$ cat config.mk
export PLATFORM = asap7
export DESIGN_NAME = int_div_unit_flat
export DESIGN_NICKNAME = d
export VERILOG_FILES = /design/src/rtl/int_div_unit_if.sv /design/src/rtl/int_div_unit.sv /design/src/flat_wrapper.sv
export SDC_FILE = /design/constraint.sdc
export NUM_CORES = 1
export LEC_CHECK = 0
export BUFFER_PORTS_ARGS = -buffer_cell BUFx2_ASAP7_75t_R
export CAP_MARGIN = 5
export CORE_MARGIN = 1
export CORE_UTILIZATION = 39
export CORNER = WC
export CTS_BUF_LIST = BUFx4_ASAP7_75t_R BUFx8_ASAP7_75t_R BUFx16f_ASAP7_75t_R
export DETAILED_ROUTE_END_ITERATION = 8
export PLACE_DENSITY_LB_ADDON = 0.2
export SYNTH_ARGS = -nofsm -noshare
export SYNTH_HDL_FRONTEND = slang
export SYNTH_SLANG_ARGS = --single-unit
$ cat constraint.sdc
# times in ps, capacitances in fF
create_clock -name clk -period 1120 [get_ports clk]
set_clock_uncertainty 20 [all_clocks]
set_input_delay 112 -clock clk [delete_from_list [all_inputs] [get_ports clk]]
set_output_delay 112 -clock clk [all_outputs]
set_load 10 [all_outputs]
$ cat src/rtl/int_div_unit_if.sv
// int_div_unit_if: operand/result bundle between the control unit and the divider
interface int_div_unit_if #(parameter int WIDTH = 32);
  logic             start;
  logic             is_signed;
  logic [WIDTH-1:0] dividend;
  logic [WIDTH-1:0] divisor;
  logic             busy;
  logic             done;
  logic [WIDTH-1:0] lo;
  logic [WIDTH-1:0] hi;
  logic             div_by_zero;
  logic             overflow;
  modport master (output start, is_signed, dividend, divisor,
                  input busy, done, lo, hi, div_by_zero, overflow);
  modport slave  (input start, is_signed, dividend, divisor,
                  output busy, done, lo, hi, div_by_zero, overflow);
endinterface

$ cat src/rtl/int_div_unit.sv
// int_div_unit: radix-2 restoring DIV/DIVU, quotient to lo and remainder to hi
module int_div_unit #(
  parameter int WIDTH = 32,
  parameter int CNT_W = 6
) (
  input logic clk,
  input logic rst,
  int_div_unit_if.slave d
);
  typedef enum logic [1:0] {IDLE, RUN, FIX, DONE} state_t;
  localparam logic [CNT_W-1:0] LAST = CNT_W'(WIDTH - 1);
  state_t state_q, state_d;
  logic [CNT_W-1:0] cnt_q, cnt_d;
  logic [WIDTH-1:0] rem_q, rem_d, quo_q, quo_d, dvs_q, dvs_d, lo_q, lo_d, hi_q, hi_d;
  logic sq_q, sq_d, sr_q, sr_d, ovp_q, ovp_d, dbz_q, dbz_d, ovf_q, ovf_d;
  logic a_neg, b_neg, accept;
  logic [WIDTH+1:0] trial;
  always_comb begin
    a_neg = d.is_signed & d.dividend[WIDTH-1];
    b_neg = d.is_signed & d.divisor[WIDTH-1];
    accept = d.start & (state_q == IDLE | state_q == DONE);
    // two guard bits keep the borrow unambiguous for large unsigned divisors
    trial = {1'b0, rem_q, quo_q[WIDTH-1]} - {2'b00, dvs_q};
    state_d = state_q;
    cnt_d = cnt_q;
    rem_d = rem_q;
    quo_d = quo_q;
    dvs_d = dvs_q;
    lo_d = lo_q;
    hi_d = hi_q;
    sq_d = sq_q;
    sr_d = sr_q;
    ovp_d = ovp_q;
    dbz_d = dbz_q;
    ovf_d = ovf_q;
    if (accept && d.divisor == '0) begin
      state_d = DONE;
      lo_d = '1;
      hi_d = d.dividend;
      dbz_d = 1'b1;
      ovf_d = 1'b0;
    end else if (accept) begin
      state_d = RUN;
      cnt_d = '0;
      rem_d = '0;
      quo_d = a_neg ? -d.dividend : d.dividend;
      dvs_d = b_neg ? -d.divisor : d.divisor;
      sq_d = a_neg ^ b_neg;
      sr_d = a_neg;
      ovp_d = d.is_signed && d.dividend == {1'b1, {(WIDTH-1){1'b0}}} && d.divisor == '1;
    end else if (state_q == RUN) begin
      rem_d = trial[WIDTH+1] ? {rem_q[WIDTH-2:0], quo_q[WIDTH-1]} : trial[WIDTH-1:0];
      quo_d = {quo_q[WIDTH-2:0], ~trial[WIDTH+1]};
      cnt_d = cnt_q + 1'b1;
      state_d = cnt_q == LAST ? FIX : RUN;
    end else if (state_q == FIX) begin
      lo_d = sq_q ? -quo_q : quo_q;
      hi_d = sr_q ? -rem_q : rem_q;
      ovf_d = ovp_q;
      dbz_d = 1'b0;
      state_d = DONE;
    end else if (state_q == DONE) begin
      state_d = IDLE;
    end
  end
  always_ff @(posedge clk) begin
    if (rst) begin
      state_q <= IDLE;
      cnt_q <= '0;
      rem_q <= '0;
      quo_q <= '0;
      dvs_q <= '0;
      lo_q <= '0;
      hi_q <= '0;
      sq_q <= 1'b0;
      sr_q <= 1'b0;
      ovp_q <= 1'b0;
      dbz_q <= 1'b0;
      ovf_q <= 1'b0;
    end else begin
      state_q <= state_d;
      cnt_q <= cnt_d;
      rem_q <= rem_d;
      quo_q <= quo_d;
      dvs_q <= dvs_d;
      lo_q <= lo_d;
      hi_q <= hi_d;
      sq_q <= sq_d;
      sr_q <= sr_d;
      ovp_q <= ovp_d;
      dbz_q <= dbz_d;
      ovf_q <= ovf_d;
    end
  end
  assign d.busy = state_q == RUN || state_q == FIX;
  assign d.done = state_q == DONE;
  assign d.lo = lo_q;
  assign d.hi = hi_q;
  assign d.div_by_zero = dbz_q;
  assign d.overflow = ovf_q;
endmodule

$ cat src/flat_wrapper.sv
// flat-port wrapper written by rule: the top's interface ports become plain ports
module int_div_unit_flat 
#(
  parameter int WIDTH = 32,
  parameter int CNT_W = 6
)
  (clk, rst, d_start, d_is_signed, d_dividend, d_divisor, d_busy, d_done, d_lo, d_hi, d_div_by_zero, d_overflow);
  int_div_unit_if #(.WIDTH(WIDTH)) d_i ();
  input logic clk;
  input logic rst;
  input wire logic [$bits(d_i.start)-1:0] d_start;
  input wire logic [$bits(d_i.is_signed)-1:0] d_is_signed;
  input wire logic [$bits(d_i.dividend)-1:0] d_dividend;
  input wire logic [$bits(d_i.divisor)-1:0] d_divisor;
  output wire logic [$bits(d_i.busy)-1:0] d_busy;
  output wire logic [$bits(d_i.done)-1:0] d_done;
  output wire logic [$bits(d_i.lo)-1:0] d_lo;
  output wire logic [$bits(d_i.hi)-1:0] d_hi;
  output wire logic [$bits(d_i.div_by_zero)-1:0] d_div_by_zero;
  output wire logic [$bits(d_i.overflow)-1:0] d_overflow;
  assign d_i.start = d_start;
  assign d_i.is_signed = d_is_signed;
  assign d_i.dividend = d_dividend;
  assign d_i.divisor = d_divisor;
  assign d_busy = d_i.busy;
  assign d_done = d_i.done;
  assign d_lo = d_i.lo;
  assign d_hi = d_i.hi;
  assign d_div_by_zero = d_i.div_by_zero;
  assign d_overflow = d_i.overflow;
  int_div_unit #(.WIDTH(WIDTH), .CNT_W(CNT_W)) u_core (.clk(clk), .rst(rst), .d(d_i));
endmodule
==> flow_metrics.py <==
metrics = {
    "worst_hold_path": {
        "worstHoldPathType": "input port to flip-flop",
        "whs_path_depth": 3,
    },
    "worst_setup_path": {
        "worst-path-buf-inv": 3,
        "path_max_fanout": 27,
        "crit_cells": 11,
        "slowest_delay_ps": 153,
        "critPathSlowestCell": "NOR2x1",
        "start_kind": "input port",
        "setup.worst_path.class": "input port to flip-flop",
        "reg2regPathDepth": 10,
        "required_ps": 1182,
        "cp-end-kind": "flip-flop",
        "cp.arrival_ps": 900,
        "crit_family": "simple AND/OR/NAND/NOR gates",
        "worstPathCellList": "BUFx2 -> OR5x1 -> OR5x1 -> OR3x1 -> OR4x1 -> BUFx2 -> NOR2x1 -> BUFx3 -> NAND2x1 -> OA211x2 -> NOR2x1",
    },
    "sta": {
        "worst_slew_pin_slew_ps": 300,
        "finalHoldViolCount": 0,
        "min_period_ps": 837,
        "slew_headroom_pct": 6.10,
        "drv_slew": 0,
        "fin_tns_setup_ps": 0,
        "rsz0062_at_grt": "no",
        "setup_viol": 0,
        "fin_crit_sh_pct": 74.8,
        "fmax_mhz": 1190,
    },
    "clock_network": {
        "cts_buffer_depth": 2,
        "cts_setup_buffers": 0,
        "ctsHtreeMaxLevel": 4,
        "cts_tree": "done",
        "numCtsBuffers": 17,
        "ctsResizeCount": 0,
        "clock_latency_ps": 120,
        "cts_root_buffer": "BUFx8",
        "ctsHoldBuffers": 0,
        "numClockSinks": 173,
        "clkTransAtPathRegs_ps": 20,
    },
    "synth": {
        "synth-seq-cells": 173,
        "ys_types": 39,
        "yosys_warnings": 1,
        "synth_area_sq_um": 199,
        "synthCells": 1676,
        "syn_area_per_cell_sq_um": 0.119,
        "yosysSeqAreaShare_pct": 25.3,
        "synth-async-reset-ratio_pct": 0,
        "ys.flop_type": "DFFHQNx1",
        "syn_nets": 1745,
    },
    "placement": {
        "io_buffers": 135,
        "place_congestion": 0.584,
        "dp_hpwl_um": 3640,
        "placed_cell_area_sq_um": 200,
    },
    "grt": {
        "grt_max_degree": 76,
        "track_usage_pct": 9.24,
        "grt_pass1_wl_um": 7120,
        "grt_pass1_vias": 13000,
        "overflow": 0,
    },
    "cells_and_area": {
        "area_growth_pct": 4.11,
        "drive_above_1_share_pct": 42.9,
        "nFillCells": 2534,
        "final_area_sq_um": 207,
        "final_nets": 1713,
        "antennaDiodeCount": 0,
    },
    "drt": {
        "wl_m3_um": 2260,
        "drtAntennaViolNets": 0,
        "dr.pass1.iters": 4,
        "wl_m4_um": 335,
        "first_iter_violations": 286,
        "vias": 14700,
        "vias_per_cell": 8.07,
        "wl_m2_um": 2050,
        "wl_per_cell_um": 2.59,
        "route.detailed.drc": 0,
        "drt-total-wl_um": 4730,
    },
    "die": {
        "dieArea_sq_um": 605,
        "rows": 83,
        "die_y_um": 24.6,
        "start_util_pct": 39.4,
        "core_area_sq_um": 506,
        "die_w_um": 24.6,
        "pin_count": 136,
    },
    "run": {
        "drv_cap": 0,
    },
    "power": {
        "ir_drop_v": 0.00180,
        "power.leakage_uw": 2.82,
        "p_per_area_mw_per_mm2": 3890,
    },
    "run_status": {
        "run_status": "finished, final reports clean",
    },
}
stage by stage:
stage	util (%)	cells	total power (uW)	hold WS, ps	worst slack, ps
detailed placement	39.6	1791	652	59.8	171
CTS	41.0	1823	807	19.3	285
finish	41.0	1823	808	24.8	283
floorplan	-	1676	610	55.6	370
global route	41.0	1823	834	18.7	262
global placement	39.6	1791	650	60.5	182
logic make-up after synthesis:
family                     Yosys count  synth area share (%)
AOI/OAI and AO/OA                  499                  28.1
and+or+nand+nor                    487                  22.1
buffers and inverters              341                  10.5
DFF                                173                  25.3
xor gates and xnor gates           163                  13.1
adders and majority gates           13                 0.893
metal layers:
layer	part of all wire, %	up-vias	track usage [%]
M1	-	5732	-
M2	43	8154	22.7
M3	48	731	18.4
M4	7.1	86	2.17
M5	1.8	0	1.61
M6	0	0	0
M7	0	-	0
cell usage after synthesis, types with 30 or more instances:
| cell | n | share of area, % |
|---|---|---|
| AND3x1 | 56 | 2.5 |
| BUFx2 | 191 | 7.0 |
| OR3x1 | 97 | 4.3 |
| NAND2x1 | 91 | 4.0 |
| OR2x2 | 31 | 1.4 |
| XNOR2x2 | 124 | 10 |
| AOI21x1 | 30 | 1.8 |
| AND2x2 | 117 | 5.1 |
| XOR2x2 | 39 | 3.1 |
| DFFHQNx1 | 173 | 25 |
| OA21x2 | 93 | 4.8 |
| OAI21x1 | 41 | 2.4 |
| OA211x2 | 99 | 5.8 |
| NOR2x1 | 31 | 1.4 |
| AO32x1 | 54 | 3.2 |
| AO21x1 | 120 | 5.3 |
| INVx1 | 141 | 3.1 |
area by class of cell:
class                   count  area, sq um  area share (%)
well taps                 166         4.84            2.33
multi-input cells        1162          128            61.6
repair buffers            149         11.0            5.28
inverters                 141         6.21            2.99
clock inverters            11         1.21           0.583
clock buffers              21         5.93            2.86
flip-flops and latches    173         50.5            24.3
flip-flops by register name, summed over array words and instances, names as in the netlist:
register / count
u_core.d.div_by_zero: 1
u_core.dvs_q: 32
u_core.ovp_q: 1
u_core.d.overflow: 1
u_core.sq_q: 1
u_core.d.hi: 32
u_core.cnt_q: 6
u_core.quo_q: 32
u_core.rem_q: 32
u_core.sr_q: 1
u_core.state_q: 2
u_core.d.lo: 32
report_power, final:
group / total, uW / switching (uW) / leakage [uW] / internal (uW)
combinational: 456 / 215 / 2.22 / 239
sequential: 195 / 27.4 / 0.454 / 167
clock: 157 / 64.4 / 0.145 / 92.5
total: 808 / 307 / 2.82 / 498
path summary, 6_finish.rpt:
kind                         from                to  slack, ps
setup / recovery     d_divisor[3]   u_core.d.hi[30]        283
hold reg to reg   u_core.d.hi[24]   u_core.d.hi[24]         60
hold / removal      d_divisor[16]  u_core.dvs_q[16]         25
setup reg to reg  u_core.rem_q[8]   u_core.rem_q[3]        301
worst min-delay path: stages:
cell and delay [ps]:
BUFx2 23, XNOR2x2 34, AOI21x1 12
cells in the final DEF (no fill, tap or decap), types with 3 or more instances in the layout:
master	Yosys	final
INVx3	0	3
OR3x1	97	97
OA21x2	93	93
AND3x1	56	56
BUFx2	191	144
AO21x1	120	120
AO211x2	3	3
BUFx4	0	3
AO22x1	11	11
NOR2x1	31	31
XOR2x2	39	39
BUFx16f	0	17
AND2x2	117	117
AO221x1	28	28
OAI21x1	41	41
INVx1	141	140
AOI21x1	30	30
AOI211x1	5	5
AND4x1	24	24
OR2x2	31	31
DFFHQNx1	173	171
NAND2x1	91	91
AND5x1	10	10
OR5x1	4	4
XNOR2x2	124	124
OAI22x1	4	4
BUFx3	7	4
MAJx2	12	12
OA211x2	99	99
AO32x1	54	54
AO31x2	4	4
INVx6	0	3
OR4x1	21	21
No activity file was read; power rests on OpenSTA's default activity.
